Note: the PDK is modified. The flow below ran on IHP SG13G2 with a modified .lib file, in which the cells' delays, pin capacitances and power were randomly rescaled. The results are therefore not those of the original IHP SG13G2. The other PDK files (.lef, .gds, wire RC) are unchanged.

**src/rtl/serial_adsub.sv**
```systemverilog
// Bit-serial two's-complement adder/subtractor: one full-adder cell, LSB first,
// parallel operands in and parallel result out over valid/ready handshakes.

module serial_adsub_fa (
  input  logic x,
  input  logic y,
  input  logic ci,
  output logic sum,
  output logic co
);
  assign sum = x ^ y ^ ci;
  assign co  = (x & y) | (x & ci) | (y & ci);
endmodule

module serial_adsub #(
  parameter int WIDTH = 4
) (
  input  logic             clk,
  input  logic             rst_n,
  input  logic             in_valid,
  output logic             in_ready,
  input  logic [WIDTH-1:0] a,
  input  logic [WIDTH-1:0] b,
  input  logic             sub,
  output logic             out_valid,
  input  logic             out_ready,
  output logic [WIDTH-1:0] s,
  output logic             cout,
  output logic             ovf
);
  localparam int CW = (WIDTH > 2) ? $clog2(WIDTH) : 1;

  typedef enum logic [1:0] {IDLE, RUN, DONE} state_t;
  state_t state, state_nxt;

  logic [WIDTH-1:0] a_q, b_q, s_q;
  logic [CW-1:0]    cnt;
  logic             sub_q, carry, cin_msb, cout_q, ovf_q;
  logic             fa_s, fa_co, last_bit;

  assign last_bit = (cnt == CW'(WIDTH-1));

  // Operands shift right each RUN cycle, so bit 0 is always the current bit.
  serial_adsub_fa u_fa (
    .x  (a_q[0]),
    .y  (b_q[0] ^ sub_q),
    .ci (carry),
    .sum(fa_s),
    .co (fa_co)
  );

  always_ff @(posedge clk or negedge rst_n) begin
    if (!rst_n) state <= IDLE;
    else        state <= state_nxt;
  end

  always_comb begin
    state_nxt = state;
    unique case (state)
      IDLE:    if (in_valid)  state_nxt = RUN;
      RUN:     if (last_bit)  state_nxt = DONE;
      DONE:    if (out_ready) state_nxt = IDLE;
      default:                state_nxt = IDLE;
    endcase
  end

  always_comb begin
    in_ready  = (state == IDLE);
    out_valid = (state == DONE);
  end

  always_ff @(posedge clk or negedge rst_n) begin
    if (!rst_n) begin
      a_q     <= '0;
      b_q     <= '0;
      s_q     <= '0;
      cnt     <= '0;
      sub_q   <= 1'b0;
      carry   <= 1'b0;
      cin_msb <= 1'b0;
      cout_q  <= 1'b0;
      ovf_q   <= 1'b0;
    end else begin
      unique case (state)
        IDLE: if (in_valid) begin
          a_q   <= a;
          b_q   <= b;
          sub_q <= sub;
          carry <= sub;   // +1 of the two's-complement negate
          cnt   <= '0;
        end
        RUN: begin
          a_q   <= a_q >> 1;
          b_q   <= b_q >> 1;
          s_q   <= {fa_s, s_q[WIDTH-1:1]};
          carry <= fa_co;
          cnt   <= cnt + 1'b1;
          if (cnt == CW'(WIDTH-2)) cin_msb <= fa_co;
          if (last_bit) begin
            cout_q <= fa_co;
            ovf_q  <= cin_msb ^ fa_co;
          end
        end
        default: ;
      endcase
    end
  end

  assign s    = s_q;
  assign cout = cout_q;
  assign ovf  = ovf_q;
endmodule

```
**config.mk**
```make
export PLATFORM = ihp-sg13g2
export DESIGN_NAME = serial_adsub
export DESIGN_NICKNAME = d
export VERILOG_FILES = /design/src/rtl/serial_adsub.sv
export SDC_FILE = /design/constraint.sdc
export NUM_CORES = 1
export LEC_CHECK = 0
export BUFFER_PORTS_ARGS = -buffer_cell sg13g2_buf_2
export CORE_AREA = 22 22 85 88
export CTS_CLUSTER_DIAMETER = 80
export DETAILED_ROUTE_END_ITERATION = 10
export DIE_AREA = 0 0 107 110
export GPL_TIMING_DRIVEN = 0
export LIB_FILES = /design/modified/sg13g2_stdcell_typ_1p20V_25C.lib
export PLACE_DENSITY = 0.69
export SLEW_MARGIN = 0
export SYNTH_ARGS = -nofsm -noshare
export SYNTH_HDL_FRONTEND = slang
export SYNTH_SLANG_ARGS = --single-unit
```
**constraint.sdc**
```tcl
create_clock -name clk -period 1.4 [get_ports clk]
set_input_delay 0.35 -clock clk [delete_from_list [all_inputs] [get_ports clk]]
set_output_delay 0.35 -clock clk [all_outputs]
set_load 0.02 [all_outputs]
```
**ihp-sg13g2_excerpts/config.mk**
```make
# Some lines of ihp-sg13g2/config.mk
# A value set with ?= is a default, which the design's own settings replace.
export DONT_USE_CELLS += \
sg13g2_lgcp_1 \
sg13g2_sighold \
sg13g2_slgcp_1 \
sg13g2_dfrbp_2
export IO_PLACER_V ?= Metal2
export IO_PLACER_H ?= Metal3
export CORE_MARGIN ?= 17.5
export PLACE_DENSITY ?= 0.65
export MIN_ROUTING_LAYER    ?= Metal2
export MAX_ROUTING_LAYER    ?= Metal5
```
**ihp-sg13g2_excerpts/tech.lef**
```lef
# Some lines of ihp-sg13g2/lef/sg13g2_tech.lef
LAYER Metal1
  TYPE ROUTING ;
  DIRECTION HORIZONTAL ;
  PITCH 0.42 ;
  WIDTH 0.16 ;
END Metal1
LAYER Metal2
  TYPE ROUTING ;
  DIRECTION VERTICAL ;
  PITCH 0.48 ;
  WIDTH 0.20 ;
END Metal2
LAYER Metal3
  TYPE ROUTING ;
  DIRECTION HORIZONTAL ;
  PITCH 0.42 ;
  WIDTH 0.20 ;
END Metal3
LAYER Metal4
  TYPE ROUTING ;
  DIRECTION VERTICAL ;
  PITCH 0.48 ;
  WIDTH 0.20 ;
END Metal4
LAYER Metal5
  TYPE ROUTING ;
  DIRECTION HORIZONTAL ;
  PITCH 0.42 ;
  WIDTH 0.20 ;
END Metal5
# Some lines of ihp-sg13g2/lef/sg13g2_stdcell.lef
SITE CoreSite
  CLASS CORE ;
  SIZE 0.48 BY 3.78 ;
END CoreSite
```
**ihp-sg13g2_excerpts/setRC.tcl**
```tcl
# Some lines of ihp-sg13g2/setRC.tcl
# Resistance in kohm and capacitance in pF, per um of wire. Final timing uses extracted values instead.
set_layer_rc -layer Metal2 -resistance 2.53519E-03 -capacitance 1.69121E-04
set_layer_rc -layer Metal3 -resistance 1.54329E-03 -capacitance 1.82832E-04
set_layer_rc -layer Metal4 -resistance 6.31424E-04 -capacitance 1.66454E-04
set_layer_rc -layer Metal5 -resistance 6.84051E-04 -capacitance 8.57431E-05
set_wire_rc -signal -resistance 2.07259E-03 -capacitance 1.73072E-04
set_wire_rc -clock -resistance 2.48603E-03 -capacitance 1.44812E-04
```
**ihp-sg13g2_excerpts/modified/cells.lib**
```liberty
/* modified .lib (not the original values) */
/* An excerpt, not the whole library; the values are the modified ones that the flow read. Cells:
   for some kinds of gate, the type with the most instances after synthesis of run 1. Some cells of
   the worst setup path after synthesis of run 1 are included. Delay tables are given for some arcs
   of that path, cut to the rows and columns near its slews and loads. Further tables are examples,
   with their first few index points only. Other cells, attributes and tables are omitted. */
/* /design/modified/sg13g2_stdcell_typ_1p20V_25C.lib (modified) */
library (sg13g2_stdcell_typ_1p20V_25C) {
  delay_model : table_lookup;
  capacitive_load_unit (1,pf);
  leakage_power_unit : "1pW";
  time_unit : "1ns";
  voltage_unit : "1V";
  input_threshold_pct_fall : 50;
  input_threshold_pct_rise : 50;
  nom_voltage : 1.2;
  output_threshold_pct_fall : 50;
  output_threshold_pct_rise : 50;
  slew_lower_threshold_pct_fall : 20;
  slew_lower_threshold_pct_rise : 20;
  slew_upper_threshold_pct_fall : 80;
  slew_upper_threshold_pct_rise : 80;
  power_lut_template (POWER_7x7ds1) {
    variable_1 : input_transition_time;
    variable_2 : total_output_net_capacitance;
  }
  lu_table_template (TIMING_DELAY_7x7ds1) {
    variable_1 : input_net_transition;
    variable_2 : total_output_net_capacitance;
  }
  power_lut_template (passive_POWER_7x1ds1) {
    variable_1 : input_transition_time;
  }
  cell (sg13g2_a22oi_1) {
    area : 10.8486;
    cell_leakage_power : 173.581;
    pin (Y) {
      direction : "output";
      function : "!((A1*A2)+(B1*B2))";
      timing () {
        related_pin : "A1";
        timing_sense : negative_unate;
        timing_type : combinational;
        cell_rise (TIMING_DELAY_7x7ds1) {
          index_1 ("0.0186, 0.0966, 0.174");
          index_2 ("0.001, 0.0234");
          values ( \
            "0.0713794, 0.244926", \
            "0.108277, 0.28889", \
            "0.130219, 0.325484" \
          );
        }
      }
      internal_power () {
        related_pin : "B2";
        rise_power (POWER_7x7ds1) {
          index_1 ("0.0186, 0.0966, 0.174");
          index_2 ("0.001, 0.0234, 0.039");
          values ( \
            "0.00261978, 0.00286716, 0.00285522", \
            "0.00235169, 0.00263824, 0.00269941", \
            "0.00240475, 0.00261859, 0.00260995" \
          );
        }
      }
    }
    pin (A1) {
      direction : "input";
      capacitance : 0.00226564;
    }
    pin (A2) {
      direction : "input";
      capacitance : 0.00225985;
    }
    pin (B1) {
      direction : "input";
      capacitance : 0.00221765;
    }
    pin (B2) {
      direction : "input";
      capacitance : 0.00220123;
    }
  }
  cell (sg13g2_buf_2) {
    area : 9.072;
    pin (X) {
      direction : "output";
      function : "A";
      timing () {
        related_pin : "A";
        timing_sense : positive_unate;
        timing_type : combinational;
        cell_fall (TIMING_DELAY_7x7ds1) {
          index_1 ("0.0186, 0.0966, 0.174");
          index_2 ("0.001, 0.0468, 0.078");
          values ( \
            "0.124537, 0.250039, 0.32172", \
            "0.198551, 0.326704, 0.398559", \
            "0.247211, 0.37925, 0.451417" \
          );
        }
      }
    }
    pin (A) {
      direction : "input";
      capacitance : 0.00272403;
    }
  }
  cell (sg13g2_buf_8) {
    area : 23.5872;
    cell_leakage_power : 928.205;
    pin (X) {
      direction : "output";
      function : "A";
      timing () {
        related_pin : "A";
        timing_sense : positive_unate;
        timing_type : combinational;
        cell_fall (TIMING_DELAY_7x7ds1) {
          index_1 ("0.0186, 0.0966, 0.174");
          index_2 ("0.001, 0.1872");
          values ( \
            "0.128603, 0.262311", \
            "0.204404, 0.34058", \
            "0.254871, 0.395462" \
          );
        }
      }
    }
    pin (A) {
      direction : "input";
      capacitance : 0.00890841;
    }
  }
  cell (sg13g2_dfrbpq_1) {
    area : 48.9888;
    cell_leakage_power : 607.514;
    pin (Q) {
      direction : "output";
      function : "IQ";
      timing () {
        related_pin : "CLK";
        timing_sense : non_unate;
        timing_type : rising_edge;
        cell_fall (TIMING_DELAY_7x7ds1) {
          index_1 ("0.0186, 0.0966");
          index_2 ("0.001, 0.0234");
          values ( \
            "0.165085, 0.223756", \
            "0.205327, 0.264133" \
          );
        }
      }
    }
    pin (CLK) {
      direction : "input";
      capacitance : 0.00243732;
      internal_power () {
        rise_power (passive_POWER_7x1ds1) {
          index_1 ("0.0186, 0.0966");
          values ( \
            "0.0150236, 0.0144983" \
          );
        }
      }
    }
    pin (D) {
      direction : "input";
      capacitance : 0.00124927;
    }
    pin (RESET_B) {
      direction : "input";
      capacitance : 0.00447626;
    }
    ff (IQ,IQN) {
      clear : "RESET_B'";
      clocked_on : "CLK";
      next_state : "D";
    }
  }
  cell (sg13g2_inv_1) {
    area : 5.4432;
    cell_leakage_power : 141.757;
    pin (Y) {
      direction : "output";
      function : "!(A)";
      timing () {
        related_pin : "A";
        timing_sense : negative_unate;
        timing_type : combinational;
        cell_rise (TIMING_DELAY_7x7ds1) {
          index_1 ("0.0186, 0.0966, 0.174");
          index_2 ("0.001, 0.0234");
          values ( \
            "0.0273511, 0.112913", \
            "0.0529784, 0.169414", \
            "0.0657809, 0.21417" \
          );
        }
      }
    }
    pin (A) {
      direction : "input";
      capacitance : 0.00255203;
    }
  }
  cell (sg13g2_mux2_1) {
    area : 18.144;
    cell_leakage_power : 394.142;
    pin (X) {
      direction : "output";
      function : "(!S*A0)+(S*A1)";
      timing () {
        related_pin : "A0";
        timing_sense : positive_unate;
        timing_type : combinational;
        cell_rise (TIMING_DELAY_7x7ds1) {
          index_1 ("0.0186, 0.0966, 0.174");
          index_2 ("0.001, 0.0234, 0.039");
          values ( \
            "0.13764, 0.260673, 0.338008", \
            "0.199511, 0.323124, 0.400627", \
            "0.241614, 0.366783, 0.444535" \
          );
        }
      }
    }
    pin (A0) {
      direction : "input";
      capacitance : 0.00241908;
    }
    pin (A1) {
      direction : "input";
      capacitance : 0.00250961;
    }
    pin (S) {
      direction : "input";
      capacitance : 0.00439377;
    }
  }
  cell (sg13g2_nand2_1) {
    area : 7.2576;
    cell_leakage_power : 113.744;
    pin (Y) {
      direction : "output";
      function : "!(A*B)";
      timing () {
        related_pin : "A";
        timing_sense : negative_unate;
        timing_type : combinational;
        cell_rise (TIMING_DELAY_7x7ds1) {
          index_1 ("0.0186, 0.0966, 0.174");
          index_2 ("0.001, 0.0234");
          values ( \
            "0.025217, 0.0964149", \
            "0.0485132, 0.143759", \
            "0.060139, 0.181272" \
          );
        }
      }
    }
    pin (A) {
      direction : "input";
      capacitance : 0.00297251;
    }
    pin (B) {
      direction : "input";
      capacitance : 0.00306746;
    }
  }
  cell (sg13g2_nor2_1) {
    area : 7.2576;
    cell_leakage_power : 171.652;
    pin (Y) {
      direction : "output";
      function : "!(A+B)";
      timing () {
        related_pin : "A";
        timing_sense : negative_unate;
        timing_type : combinational;
        cell_rise (TIMING_DELAY_7x7ds1) {
          index_1 ("0.0966, 0.174");
          index_2 ("0.001, 0.0234");
          values ( \
            "0.0997281, 0.310141", \
            "0.119271, 0.351418" \
          );
        }
      }
    }
    pin (A) {
      direction : "input";
      capacitance : 0.00261498;
    }
    pin (B) {
      direction : "input";
      capacitance : 0.00251039;
    }
  }
  cell (sg13g2_o21ai_1) {
    area : 9.072;
    cell_leakage_power : 170.964;
    pin (Y) {
      direction : "output";
      function : "!((A1+A2)*B1)";
      timing () {
        related_pin : "A1";
        timing_sense : negative_unate;
        timing_type : combinational;
        cell_rise (TIMING_DELAY_7x7ds1) {
          index_1 ("0.0186, 0.0966");
          index_2 ("0.001, 0.0234");
          values ( \
            "0.126999, 0.424891", \
            "0.181162, 0.486461" \
          );
        }
      }
      internal_power () {
        related_pin : "B1";
        rise_power (POWER_7x7ds1) {
          index_1 ("0.0186, 0.0966, 0.174");
          index_2 ("0.001, 0.0234");
          values ( \
            "0.00253743, 0.0033069", \
            "0.00230764, 0.00295326", \
            "0.0025298, 0.00273652" \
          );
        }
      }
    }
    pin (A1) {
      direction : "input";
      capacitance : 0.0034727;
    }
    pin (A2) {
      direction : "input";
      capacitance : 0.00344082;
    }
    pin (B1) {
      direction : "input";
      capacitance : 0.00330592;
    }
  }
  cell (sg13g2_xnor2_1) {
    area : 14.5152;
    cell_leakage_power : 274.621;
    pin (Y) {
      direction : "output";
      function : "!(A^B)";
      timing () {
        related_pin : "A";
        timing_sense : non_unate;
        timing_type : combinational;
        cell_rise (TIMING_DELAY_7x7ds1) {
          index_1 ("0.0186, 0.0966");
          index_2 ("0.001, 0.0234");
          values ( \
            "0.0625555, 0.214377", \
            "0.0942285, 0.25137" \
          );
        }
      }
    }
    pin (A) {
      direction : "input";
      capacitance : 0.0053407;
    }
    pin (B) {
      direction : "input";
      capacitance : 0.00483389;
    }
  }
}
```
(results with the modified .lib)
Yosys cells after proc, flatten, opt, wreduce, memory -nomap -nowiden. Index checks and enable logic that the tools add are counted.

Add/subtract/negate cells: 1. Reductions and logical operators: 7. Bitwise operators: 9. Muxes and demuxes: 12. Eq/ne operators: 7.

Operator list (count): $pmux 4 s2 (2); $mux 2 (4); $mux 4 (2); $reduce_and 2->1 (4); $eq 2x2->1 const B (3); $pmux 2 s3 (1); $ne 2x2->1 const B (2); $pmux 2 s2 (1); $xor 1x1->1 (4); $and 1x1->1 (3); $reduce_and 3->1 (1); $add 2x1->2 const B (1); $eq 2x1->1 const B (1); $logic_not 2->1 (1); $ne 2x1->1 const B (1); $or 1x1->1 (2); $pmux 1 s2 (1); $reduce_bool 2->1 (1); $mux 1 (1).

Output and inout port bits: 8. Register bits: 21.

Logic depth before layout (Yosys ltp). Gate-level depths: netlist of run 1.

Depth in word-level cells: 5. Mapped depth: 5. Gate-level depth less buffers: 4.

Cells and area by module. A second synthesis of run 1 with hierarchy kept.

Cells, all modules: 97. Area, all modules: 1824.8 um^2.

By module, submodules not included: serial_adsub (area each 1772.2 um^2, cells each 92, times used 1); serial_adsub_fa (area each 52.6 um^2, cells each 5, times used 1).

Worst setup path before layout of run 1. Ideal clock, no wire load.

Kind: register to output. Start: register state[0]. End: output port out_valid. Cell stages (with the launch flop): 4. Slack: 146 ps. Data arrival time: 904 ps. Path buffers: 2. Cells stage by stage: dfrbpq_1 > buf_8 > buf_2 > nor2_1.

Cells in the longest elaborated chain, start to end: 1.

Ends and longest elaborated chain: start, declared (line 34) `state_t state, state_nxt;`; start signal, assigned (line 54) `else state <= state_nxt;`; $eq 2x2->1 (line 69) `out_valid = (state == DONE);`; end, declared (line 25) `output logic out_valid,`.

Every way passes these cells.

Final worst setup path of run 1.
Start: register state[1]. End: output port in_ready.

Cells in the longest elaborated chain, start to end: 1.

Ends and longest elaborated chain: $logic_not 2->1 (line 68) `in_ready = (state == IDLE);`; end, declared (line 21) `output logic in_ready,`.

Every way passes these cells.

Use of the excerpt's cells after synthesis of run 1.
Instances and area: dfrbpq_1 (count 21, total area 1028.8 um^2); a22oi_1 (count 14, total area 151.9 um^2); o21ai_1 (count 14, total area 127.0 um^2); nand2_1 (count 10, total area 72.6 um^2); mux2_1 (count 6, total area 108.9 um^2); nor2_1 (count 5, total area 36.3 um^2); xnor2_1 (count 4, total area 58.1 um^2); inv_1 (count 3, total area 16.3 um^2); buf_8 (count 2, total area 47.2 um^2); buf_2 (count 1, total area 9.1 um^2); types not in the excerpt (7) (count 14, total area 136.1 um^2); all cells (count 94, total area 1792.1 um^2).

Cell delays on the worst setup path before layout of run 1. Ideal clock, no wire load.

Kind: register to output. Clock arrival at the launching flip-flop: 0.0000 ns.

Arc by arc: dfrbpq_1 (timing arc CLK to Q, transitions rise to fall, input slew 0.0000 ns, fanout 1, output load 0.0088 pF, cell delay 0.1758 ns, arrival at the output 0.1758 ns); buf_8 (timing arc A to X, transitions fall to fall, input slew 0.0393 ns, fanout 10, output load 0.0265 pF, cell delay 0.1671 ns, arrival at the output 0.3429 ns); buf_2 (timing arc A to X, transitions fall to fall, input slew 0.0533 ns, fanout 10, output load 0.0307 pF, cell delay 0.2396 ns, arrival at the output 0.5826 ns); nor2_1 (timing arc A to Y, transitions fall to rise, input slew 0.1210 ns, fanout 2, output load 0.0232 pF, cell delay 0.3216 ns, arrival at the output 0.9041 ns).

Data arrival time: 0.9041 ns. Data required time: 1.0500 ns. Slack: 0.1459 ns.

(results with the modified .lib)
==> summary.txt, run 1 <==
Synth
  • Most common cell in the netlist: dfrbpq_1
  • Largest cells by area after synthesis: dfrbpq_1, a22oi_1, o21ai_1
  • Synth top cells by count: dfrbpq_1, a22oi_1, o21ai_1
  • Syn avg cell area: 19.07 um^2
  • Sequential element share of the synthesized area: 57.41%
  • Ys Warns: 1
  • Register bit count reported by yosys: 21
  • Unique cell type count in the Yosys netlist: 17
  • Cell count after synthesis: 94
  • Area leader, netlist: dfrbpq_1
  • Synthesized area: between 1500 and 2000 um^2
  • Syn Nets: ~110
  • Prevailing post-synth register cell: dfrbpq_1
  • Area share of the largest cell type after synthesis: a little under three fifths

STA
  • Period utilisation layout: 123.2%
  • Slew Limit Fails: 0
  • Fin. Hold Viols: 0
  • Clock skew: around 0.015 ns
  • Slew @ Worst Pin: 0.4769 ns
  • RSZ-0062 raised after global routing: true
  • Fmax: ~580 MHz
  • Max_slew headroom: about four fifths
  • Setup ws final: -0.3246 ns
  • Final setup violation count: 13
  • Max-fanout violation count: 0
  • Min Tclk post-route: roughly 1.7 ns

Clock tree
  • Post-CTS Hold Buffers: 0
  • CTS Buf Count: 5
  • CTS sink count: 21
  • Worst-path clk slew: between 0.1 and 0.15 ns
  • Later-pin clock latency in the skew report: ~0.45 ns
  • CTS tree: done
  • CTS root buffer: buf_2
  • Maximum root-to-sink buffer count: 2
  • H-tree levels: 2

Floorplanning
  • Rows: 17
  • Initial core utilization: between 40% and 50%
  • Core area: 4041 um^2
  • # IOs: 21
  • Tapcells: 0
  • Die width: about 110 um
  • Die area: roughly 12000 um^2
  • Die Y: 110 um

Routing
  • Routed len/inst: approximately 26 um
  • Total Wirelength: ~3700 um
  • DR iter-0 viols: 42
  • DR WL Metal3: roughly 1700 um
  • Vias per inst: between 6 and 7
  • DRT Pass-1 Iters: 4
  • Post-DRT Antenna Nets: 0
  • Via count: about 870
  • Metal4 WL post-DR: approximately 90 um
  • Metal2 Wirelength: 1965 um
  • Remaining DRCs: 0

GRT
  • Number of global-route vias before repair: between 900 and 1000
  • GRT Overall Usage: under 10%
  • Largest net degree at the start of global routing: 9
  • Remaining Overflow, GRT: 0
  • First-pass GRT wire length: between 5000 and 6000 um
  • Antenna violations before repair: 0

Place
  • Placer congestion estimate: ~0.5
  • Placed insts: between 100 and 150
  • HPWL Detailed: 2507 um
  • Dpl ws: -0.8158 ns
  • Port Buf Inserts: 20

Cells and area
  • Non-filler cells, final: 143
  • Diodes inserted: 0
  • Final net count: roughly 160
  • Area grow syn2layout: 32.39%
  • Layout cell share with drive strength beyond 1: between 30% and 40%

Critical path
  • CP Max Fanout: 5
  • Crit path kind: reg -> out
  • Crit. End Element: output port
  • Worst EP arrival: roughly 1.4 ns
  • Critical path required time: between 1 and 1.5 ns
  • CP Launch Type: register

Power and ir drop
  • Pleak: ~130 nW
  • Power Dens Cells: 1244 nW/um^2
  • Worst vdd ir: roughly 0.015 V

Flow run
  • Total of max-cap violations: 0

Outcome
  • Status: finished, violations left
  • Failing checks: negative setup slack

Min path
  • Hold Path Class: in -> reg
placed cells by master, fill, tap and decap left out:
cell type  netlist  routed
nand3_1          2       2
nor2b_2          2       2
dfrbpq_1        21      18
dfrbpq_2         0       3
a22oi_1         14      14
o21ai_1         14      14
buf_1            1      16
inv_1            3       6
nor2_2           0       3
a21o_1           1       1
buf_16           0       3
buf_2            1      26
xnor2_1          4       4
nor2_1           5       2
a21oi_2          0       1
mux2_1           6       6
nor2b_1          4       4
buf_8            2       5
nand2b_1         3       3
nand2_1         10      10
what timing repair did:
item                                    4_1_cts  5_1_grt
hold endpoints to repair                      0        0
endpoints found under the setup margin       21       23
setup buffers                                11        6
pin swaps                                     9        6
resized for setup                            23       10
cell type report:
cell class / count / area (um^2)
clock inverter: 3 / 16.33
multi-input combinational: 66 / 700.4
buffer: 3 / 92.53
timing repair buffer: 42 / 468.1
inverter: 3 / 16.33
fill: 220 / 1667
sequential: 21 / 1034
clock buffer: 5 / 45.36
metal layers:
layer	vias up	share of wire, %	GRT usage [%]
Metal3	19	45	7.803
Metal5	-	0	0
Metal2	403	53	10.66
Metal4	0	2.5	0
Metal1	446	-	-
cell families (layout without fill, tap and decap cells):
group           after synthesis  count (layout)  synth area share (%)
xor+xnor                      4               4                 3.240
simple gates                 26              26                 12.05
flops                        21              21                 57.41
compound gates               30              30                 16.78
buf+inv                       7              56                 4.455
mux                           6               6                 6.075
state kept, by name, indices dropped and copies added (netlist names):
register	count
b_q	4
ovf	1
cout	1
cin_msb	1
s	4
state	2
carry	1
cnt	2
sub_q	1
a_q	4
stage by stage:
| stage | total power (W) | instance area [um^2] | setup TNS, ns | utilization (%) | hold WS (ns) |
|---|---|---|---|---|---|
| final | 0.002952 | 2373 | -1.138 | 58.73 | 0.1591 |
| after floorplan | 0.002262 | 1793 | 0 | - | 0.3166 |
| after global routing | 0.003086 | 2373 | -2.853 | 58.73 | 0.1371 |
| after global placement | 0.002439 | 1974 | -0.2236 | 48.86 | 0.3361 |
| after detailed placement | 0.002494 | 2025 | -14.29 | 50.11 | 0.3514 |
| after CTS | 0.002912 | 2339 | -3.796 | 57.88 | 0.1278 |
worst paths after layout:
path	slack, ns	cells after the start	endpoint	startpoint
hold / removal	0.16	3	state[1]$_DFFE_PN0P_	out_ready
min in group asynchronous	0.63	2	s[3]$_DFFE_PN0P_	rst_n
setup reg to reg	-0.12	5	cout$_DFFE_PN0P_	state[0]$_DFFE_PN0P_
setup / recovery	-0.32	4	in_ready	state[1]$_DFFE_PN0P_
hold reg to reg	0.38	2	ovf$_DFFE_PN0P_	ovf$_DFFE_PN0P_
max in group asynchronous	0.09	3	b_q[1]$_DFFE_PN0P_	rst_n
worst max-delay path, stage by stage, from the launching register on:
cell,delay (ns)
dfrbpq_2,0.27
buf_8,0.19
buf_16,0.17
nor2_2,0.07
buf_2,0.22
power breakdown:
group | switching (W) | internal (W)
clock | 0.000125 | 0.0000668
combinational | 0.000440 | 0.000601
sequential | 0.000135 | 0.00158
Note: power is estimated with default switching activity, not from simulation.
==> inputs of run 2 (changes only) <==
--- a/config.mk
+++ b/config.mk
@@ -13,6 +13,7 @@
 export GPL_TIMING_DRIVEN = 0
 export LIB_FILES = /design/modified/sg13g2_stdcell_typ_1p20V_25C.lib
 export PLACE_DENSITY = 0.69
+export SETUP_SLACK_MARGIN = 0.2
 export SLEW_MARGIN = 0
 export SYNTH_ARGS = -nofsm -noshare
 export SYNTH_HDL_FRONTEND = slang
(results with the modified .lib)
==> run 2 against run 1 <==
Against the previous run:
- the run still ends with negative setup slack unresolved
- clock power about the same
- clock skew rose by 0.00067 ns
- non-clock buffer count rose by 8
- register-to-register slack worse by 0.54 ns
- cell area rose by 9.8%
- wire length down 4.3%
- worst hold slack got worse by 0.013 ns
- critical endpoint is now out_valid
- largest power group unchanged
==> summary.txt, run 2 (synthesis results as in run 1) <==
Critical path
  • Worst EP arrival: 1.75 ns (was 1.37 ns)
  • Crit. End Element: output port (unchanged)
  • Worst R2R Setup Slack: -0.66 ns (was -0.12 ns)
  • CP Max Fanout: 4 (was 5)
  • Critical path required time: 1.05 ns (about the same)
  • CP Launch Point: state[0]$_DFFE_PN0P_ (was state[1]$_DFFE_PN0P_)
  • CP Launch Type: register (unchanged)
  • Crit path kind: reg -> out (unchanged)
  • Reg2reg start: state[0]$_DFFE_PN0P_ (unchanged)

Routing
  • Metal4 WL post-DR: 22 um (was 92 um)
  • Via count: 875 (was 868)
  • Metal2 Wirelength: 1878 um (was 1965 um)
  • DR WL Metal3: 1660 um (was 1662 um)
  • Post-DRT Antenna Nets: 0 (unchanged)
  • Remaining DRCs: 0 (unchanged)
  • DRT Pass-1 Iters: 4 (unchanged)
  • Routed len/inst: 23.58 um (was 26.01 um)
  • DR iter-0 viols: 67 (was 42)
  • Total Wirelength: 3561 um (was 3720 um)
  • Vias per inst: 5.795 (was 6.070)

Floorplanning
  • Core area: 4041 um^2 (unchanged)
  • Tapcells: 0 (unchanged)
  • Rows: 17 (unchanged)
  • Die width: 107 um (unchanged)
  • Die Y: 110 um (unchanged)
  • Die area: 11770 um^2 (unchanged)
  • Initial core utilization: 44.36% (unchanged)
  • # IOs: 21 (unchanged)

Power and ir drop
  • Power Dens Cells: 1226 nW/um^2 (was 1244 nW/um^2)
  • Pleak: 130.0 nW (was 134.8 nW)
  • Worst vdd ir: 0.01045 V (was 0.01470 V)

Place
  • Dpl ws: -0.8007 ns (was -0.8158 ns)
  • Dpl cell area: 2032 um^2 (was 2025 um^2)
  • Port Buf Inserts: 20 (unchanged)
  • Placer congestion estimate: 0.5152 (was 0.5153)
  • HPWL Detailed: 2453 um (was 2507 um)

GRT
  • Metal3 usage: 6.656% (was 7.803%)
  • Number of global-route vias before repair: 893 (was 923)
  • First-pass GRT wire length: 5623 um (was 5716 um)
  • Remaining Overflow, GRT: 0 (unchanged)
  • Largest net degree at the start of global routing: 9 (unchanged)
  • Metal2 GRT Util: 11.85% (was 10.66%)
  • Antenna violations before repair: 0 (unchanged)
  • GRT Overall Usage: 4.484% (was 4.547%)
  • Most Used Layer, Global Route: Metal2 (unchanged)
  • Metal4 GRT Util: 0% (unchanged)

Cells and area
  • Layout cell share with drive strength beyond 1: 33.77% (was 30.07%)
  • Commonest cells after routing, fill and taps aside: buf_2, buf_1, a22oi_1, o21ai_1, dfrbpq_1 (was buf_2, dfrbpq_1, buf_1)
  • Util after Layout: 64.48% (was 58.73%)
  • Area grow syn2layout: 45.34% (was 32.39%)
  • # fillers: 198 (was 220)
  • Diodes inserted: 0 (unchanged)
  • Final Cell Area: 2605 um^2 (was 2373 um^2)
  • Final net count: 163 (was 155)
  • Most common cell after layout, fill and taps aside: buf_2 (unchanged)

STA
  • Fmax: 476.5 MHz (was 579.9 MHz)
  • Min Tclk post-route: 2.099 ns (was 1.725 ns)
  • Max-fanout violation count: 0 (unchanged)
  • Max_slew headroom: 81.66% (was 80.98%)
  • Period utilisation layout: 149.9% (was 123.2%)
  • Final setup violation count: 22 (was 13)
  • RSZ-0062 raised after global routing: true (unchanged)
  • Slew Limit Fails: 0 (unchanged)
  • Clock skew: 0.01554 ns (was 0.01487 ns)
  • Setup ws final: -0.6987 ns (was -0.3246 ns)
  • Hold_ws: 0.1461 ns (was 0.1591 ns)
  • Fin. Hold Viols: 0 (unchanged)
  • TNS Setup: -11.00 ns (was -1.138 ns)
  • Slew @ Worst Pin: 0.4599 ns (was 0.4769 ns)

Clock tree
  • CTS Buf Count: 5 (unchanged)
  • Worst-path clk slew: 0.13 ns (about the same)
  • H-tree levels: 2 (unchanged)
  • Post-CTS Hold Buffers: 0 (unchanged)
  • CTS sink count: 21 (unchanged)
  • CTS root buffer: buf_2 (unchanged)
  • CTS tree: done (unchanged)
  • Later-pin clock latency in the skew report: 0.46 ns (was 0.45 ns)
  • Maximum root-to-sink buffer count: 2 (unchanged)

Min path
  • Hold Path Class: in -> reg (unchanged)
  • HP Start: out_ready (unchanged)

Outcome
  • Failing checks: negative setup slack (unchanged)
  • Status: finished, violations left (unchanged)

Flow run
  • Total of max-cap violations: 0 (unchanged)
## run 2: cell count changes in the layout (fill, tap and decap cells not counted)
cell,before,now
buf_8,5,11
dfrbpq_1,18,14
buf_16,3,5
dfrbpq_2,3,7
buf_2,26,22
buf_1,16,20
## run 2: through the flow
step | power [W] | cells
after floorplan | 0.002268 | 94
after global placement | 0.002445 | 114
after detailed placement | 0.002498 | 121
after CTS | 0.003182 | 149
after global routing | 0.003348 | 151
final | 0.003196 | 151
## run 2: routing by layer
layer | vias up | share of wire, %
Metal1 | 462 | -
Metal2 | 409 | 53
Metal3 | 4 | 47
Metal4 | 0 | 0.62
Metal5 | - | 0
## run 2: cell type report
cell class / instances / area [um^2] / share of cell area (%)
Sequential cell: 21 / 1041 / 39.97
Multi-Input combinational cell: 66 / 700.4 / 26.88
Timing Repair Buffer: 49 / 685.8 / 26.32
Buffer: 4 / 99.79 / 3.830
Clock buffer: 5 / 45.36 / 1.741
Clock inverter: 3 / 16.33 / 0.6267
Inverter: 3 / 16.33 / 0.6267
## run 2: worst paths after layout
check | end | cells past startpoint
setup / recovery | out_valid | 6
hold / removal | state[1]$_DFFE_PN0P_ | 3
setup reg to reg | cout$_DFFE_PN0P_ | 8
hold reg to reg | b_q[1]$_DFFE_PN0P_ | 2
max in group asynchronous | s[0]$_DFFE_PN0P_ | 3
min in group asynchronous | b_q[0]$_DFFE_PN0P_ | 2
## run 2: report_power, final
part           switching (W)  internal (W)
logic               0.000479      0.000797
registers           0.000131       0.00160
clock network       0.000123     0.0000668
## run 2: worst max-delay path: stages, from the launching register on
cell and delay, ns:
dfrbpq_2 0.25, buf_8 0.16, buf_16 0.17, buf_16 0.16, buf_16 0.16, nor2_2 0.15
buf_8 0.24
## run 2: what timing repair did
action                     CTS  global route
resized for setup           40             0
setup endpoints to repair   45            29
setup buffers               20             2
pin swaps                    9             1
==> inputs of run 3 (changes only) <==
--- a/config.mk
+++ b/config.mk
@@ -5,6 +5,7 @@
 export SDC_FILE = /design/constraint.sdc
 export NUM_CORES = 1
 export LEC_CHECK = 0
+export ABC_AREA = 1
 export BUFFER_PORTS_ARGS = -buffer_cell sg13g2_buf_2
 export CORE_AREA = 22 22 85 88
 export CTS_CLUSTER_DIAMETER = 80
@@ -12,7 +13,7 @@
 export DIE_AREA = 0 0 107 110
 export GPL_TIMING_DRIVEN = 0
 export LIB_FILES = /design/modified/sg13g2_stdcell_typ_1p20V_25C.lib
-export PLACE_DENSITY = 0.69
+export PLACE_DENSITY = 0.7
 export SETUP_SLACK_MARGIN = 0.2
 export SLEW_MARGIN = 0
 export SYNTH_ARGS = -nofsm -noshare
(results with the modified .lib)
==> run 3 against run 2 <==
Against the previous run:
- the run still ends with negative setup slack unresolved
- cell area up 4.5%
- via count up 6.2%
- largest power group unchanged
- clock power about the same
- highest routed layer unchanged
- combinational power up 25%
- synthesized cell count up 24%
- critical path depth down 3
==> summary.txt, run 3 <==
Floorplanning
  • # IOs: 21 (unchanged)
  • Initial core utilization: 45.49% (was 44.36%)
  • Rows: 17 (unchanged)
  • Core area: 4041 um^2 (unchanged)
  • Tapcells: 0 (unchanged)
  • Die area: 11770 um^2 (unchanged)
  • Die Y: 110 um (unchanged)
  • Die width: 107 um (unchanged)

Synth
  • Area share of the largest cell type after synthesis: 55.97% (was 57.41%)
  • Sequential element share of the synthesized area: 55.97% (was 57.41%)
  • Area fraction in compound gates after synthesis: 13.13% (was 16.78%)
  • Ys Warns: 1 (unchanged)
  • Simple-Gate Fraction of Synth Area: 20.93% (was 12.05%)
  • Xor and xnor area share after synthesis: 0.7897% (was 3.240%)
  • Unique cell type count in the Yosys netlist: 21 (was 17)
  • Synthesized area: 1838 um^2 (was 1793 um^2)
  • Mux contribution to synthesized area: 0.9872% (was 6.075%)
  • Area leader, netlist: dfrbpq_1 (unchanged)
  • Syn avg cell area: 15.71 um^2 (was 19.07 um^2)
  • Register bit count reported by yosys: 21 (unchanged)
  • Most common cell in the netlist: dfrbpq_1 (unchanged)
  • Cell count after synthesis: 117 (was 94)
  • Main combinational cell family by area after synthesis: simple AND/OR/NAND/NOR gates (was compound AO/OA/AOI/OAI gates)
  • Largest cells by area after synthesis: dfrbpq_1, nand2_1, a21oi_1 (was dfrbpq_1, a22oi_1, o21ai_1)
  • Synth top cells by count: dfrbpq_1, nand2_1, a21oi_1, inv_1, nor2_1 (was dfrbpq_1, a22oi_1, o21ai_1)
  • Syn Nets: 130 (was 107)
  • Prevailing post-synth register cell: dfrbpq_1 (unchanged)

STA
  • Max-fanout violation count: 0 (unchanged)
  • Slew @ Worst Pin: 0.4513 ns (was 0.4599 ns)
  • Min Tclk post-route: 1.479 ns (was 2.099 ns)
  • Fmax: 675.9 MHz (was 476.5 MHz)
  • Clock skew: 0.01326 ns (was 0.01554 ns)
  • Fin. Hold Viols: 0 (unchanged)
  • Slew Limit Fails: 0 (unchanged)
  • Period utilisation layout: 105.7% (was 149.9%)
  • Hold_ws: 0.1453 ns (was 0.1461 ns)
  • Setup ws final: -0.07949 ns (was -0.6987 ns)
  • Max_slew headroom: 82.00% (was 81.66%)
  • RSZ-0062 raised after global routing: true (unchanged)
  • Final setup violation count: 3 (was 22)

Cells and area
  • # fillers: 184 (was 198)
  • Area grow syn2layout: 48.17% (was 45.34%)
  • Commonest cells after routing, fill and taps aside: buf_2, buf_1, inv_1 (was buf_2, buf_1, a22oi_1, o21ai_1, dfrbpq_1)
  • Util after Layout: 67.40% (was 64.48%)
  • Multi-input gate area: 753.0 um^2 (was 700.4 um^2)
  • Diodes inserted: 0 (unchanged)
  • Layout cell share with drive strength beyond 1: 42.11% (was 33.77%)
  • Most common cell after layout, fill and taps aside: buf_2 (unchanged)
  • Final Cell Area: 2723 um^2 (was 2605 um^2)
  • Register area: 1043 um^2 (was 1041 um^2)
  • Final net count: 183 (was 163)

Clock tree
  • CTS sink count: 21 (unchanged)
  • Maximum root-to-sink buffer count: 2 (unchanged)
  • H-tree levels: 2 (unchanged)
  • Later-pin clock latency in the skew report: 0.45 ns (was 0.46 ns)
  • CTS root buffer: buf_2 (unchanged)
  • Post-CTS Hold Buffers: 0 (unchanged)
  • CTS tree: done (unchanged)
  • CTS Buf Count: 5 (unchanged)
  • Worst-path clk slew: 0.13 ns (about the same)

Routing
  • Remaining DRCs: 0 (unchanged)
  • Via count: 929 (was 875)
  • Metal4 WL post-DR: 90 um (was 22 um)
  • Total Wirelength: 3900 um (was 3561 um)
  • Routed len/inst: 22.81 um (was 23.58 um)
  • Vias per inst: 5.433 (was 5.795)
  • Post-DRT Antenna Nets: 0 (unchanged)
  • Highest metal layer with signal wires: Metal4 (unchanged)
  • DR WL Metal3: 1485 um (was 1660 um)
  • Metal2 Wirelength: 2324 um (was 1878 um)
  • DRT Pass-1 Iters: 4 (unchanged)
  • DR iter-0 viols: 48 (was 67)

GRT
  • Largest net degree at the start of global routing: 9 (unchanged)
  • First-pass GRT wire length: 5788 um (was 5623 um)
  • Number of global-route vias before repair: 931 (was 893)
  • GRT Overall Usage: 4.646% (was 4.484%)
  • Antenna violations before repair: 0 (unchanged)
  • Remaining Overflow, GRT: 0 (unchanged)

Place
  • Dpl ws: -0.3425 ns (was -0.8007 ns)
  • Placer congestion estimate: 0.4853 (was 0.5152)
  • Dpl cell area: 2070 um^2 (was 2032 um^2)
  • HPWL Detailed: 2520 um (was 2453 um)
  • Port Buf Inserts: 20 (unchanged)

Power and ir drop
  • Total power: 0.003594 W (was 0.003196 W)
  • Power Dens Cells: 1320 nW/um^2 (was 1226 nW/um^2)
  • Pleak: 127.3 nW (was 130.0 nW)
  • Worst vdd ir: 0.01250 V (was 0.01045 V)

Flow run
  • Total of max-cap violations: 0 (unchanged)

Min path
  • Hold endpoint: state[1]$_DFFE_PN0P_ (unchanged)
  • HP Start: out_ready (unchanged)
  • Hold-critical path depth: 3 (unchanged)
  • Hold Path Class: in -> reg (unchanged)

Critical path
  • FF-to-FF path depth: 7 (was 8)
  • Crit path kind: reg -> out (unchanged)
  • Reg2reg start: state[1]$_DFFE_PN0P_ (was state[0]$_DFFE_PN0P_)
  • Worst R2R Setup Slack: -0.02 ns (was -0.66 ns)
  • Worst EP arrival: 1.13 ns (was 1.75 ns)
  • Crit. End Element: output port (unchanged)
  • CP Max Fanout: 3 (was 4)
  • Critical path required time: 1.05 ns (about the same)
  • CP Launch Type: register (unchanged)
  • R2R Path End: cnt[1]$_DFFE_PN0P_ (was cout$_DFFE_PN0P_)

Outcome
  • Status: finished, violations left (unchanged)
  • Failing checks: negative setup slack (unchanged)
==> run 3: changes by cell type after synthesis, sizes merged, moves of 2 or more <==
cell   change
xnor2      -3
inv       +15
o21ai      -7
a22oi     -14
nor2       +8
mux2       -5
nand3      +3
nor3       +2
and2       +4
nor2b      -6
nand2     +11
a21oi     +15
==> run 3: worst max-delay path by stage <==
| stage | startpoint | to | slack (ns) | cells past startpoint |
|---|---|---|---|---|
| 2_1_floorplan | in_valid | carry$_DFFE_PN0P_ | 0.31 | 5 |
| 3_3_place_gp | in_valid | a_q[2]$_DFFE_PN0P_ | 0.03 | 6 |
| 3_5_place_dp | in_valid | a_q[2]$_DFFE_PN0P_ | -0.34 | 7 |
| 4_1_cts | state[1]$_DFFE_PN0P_ | out_valid | -0.05 | 3 |
| 5_1_grt | state[1]$_DFFE_PN0P_ | out_valid | -0.18 | 3 |
| 6_report | state[1]$_DFFE_PN0P_ | out_valid | -0.08 | 3 |
==> run 3: cells by family after synthesis <==
kind of cell,after synthesis
buffers and inverters,21
xor gates and xnor gates,1
muxes,1
and+or+nand+nor,48
AOI/OAI and AO/OA,25
DFF,21
==> run 3: per-stage QoR <==
stage / setup TNS [ns] / cells
5_1_grt: -0.4152 / 171
4_1_cts: -0.08273 / 165
3_3_place_gp: 0 / 137
3_5_place_dp: -5.339 / 144
2_1_floorplan: 0 / 117
6_report: -0.1201 / 171
==> run 3: critical path, stage by stage, from the launching register on <==
cell and delay, ns:
dfrbpq_2 0.27, inv_4 0.05, nor2_2 0.13, buf_8 0.23
==> run 3: repair_timing <==
action	4_1_cts	5_1_grt
endpoints found under the setup margin	26	27
resized for setup	45	21
pin swaps	7	10
setup buffers	14	6
==> run 3: final cells by class <==
type	count	share of cell area, %
sequential	21	38.31
multi-input combinational	75	27.65
timing repair buffer	47	25.65
inverter	18	4.397
buffer	2	1.732
clock buffer	5	1.666
clock inverter	3	0.5996
==> run 3: layer usage <==
metal   vias to the layer above  track usage [%]
Metal5                        -                0
Metal4                        0                0
Metal2                      413            12.46
Metal3                       19            6.752
Metal1                      497                -
==> run 3: power by group <==
group          internal [W]  total, W  switching [W]
clock network     0.0000668  0.000192       0.000125
logic              0.000878   0.00160       0.000721
registers           0.00168   0.00180       0.000126
total               0.00262   0.00359       0.000973
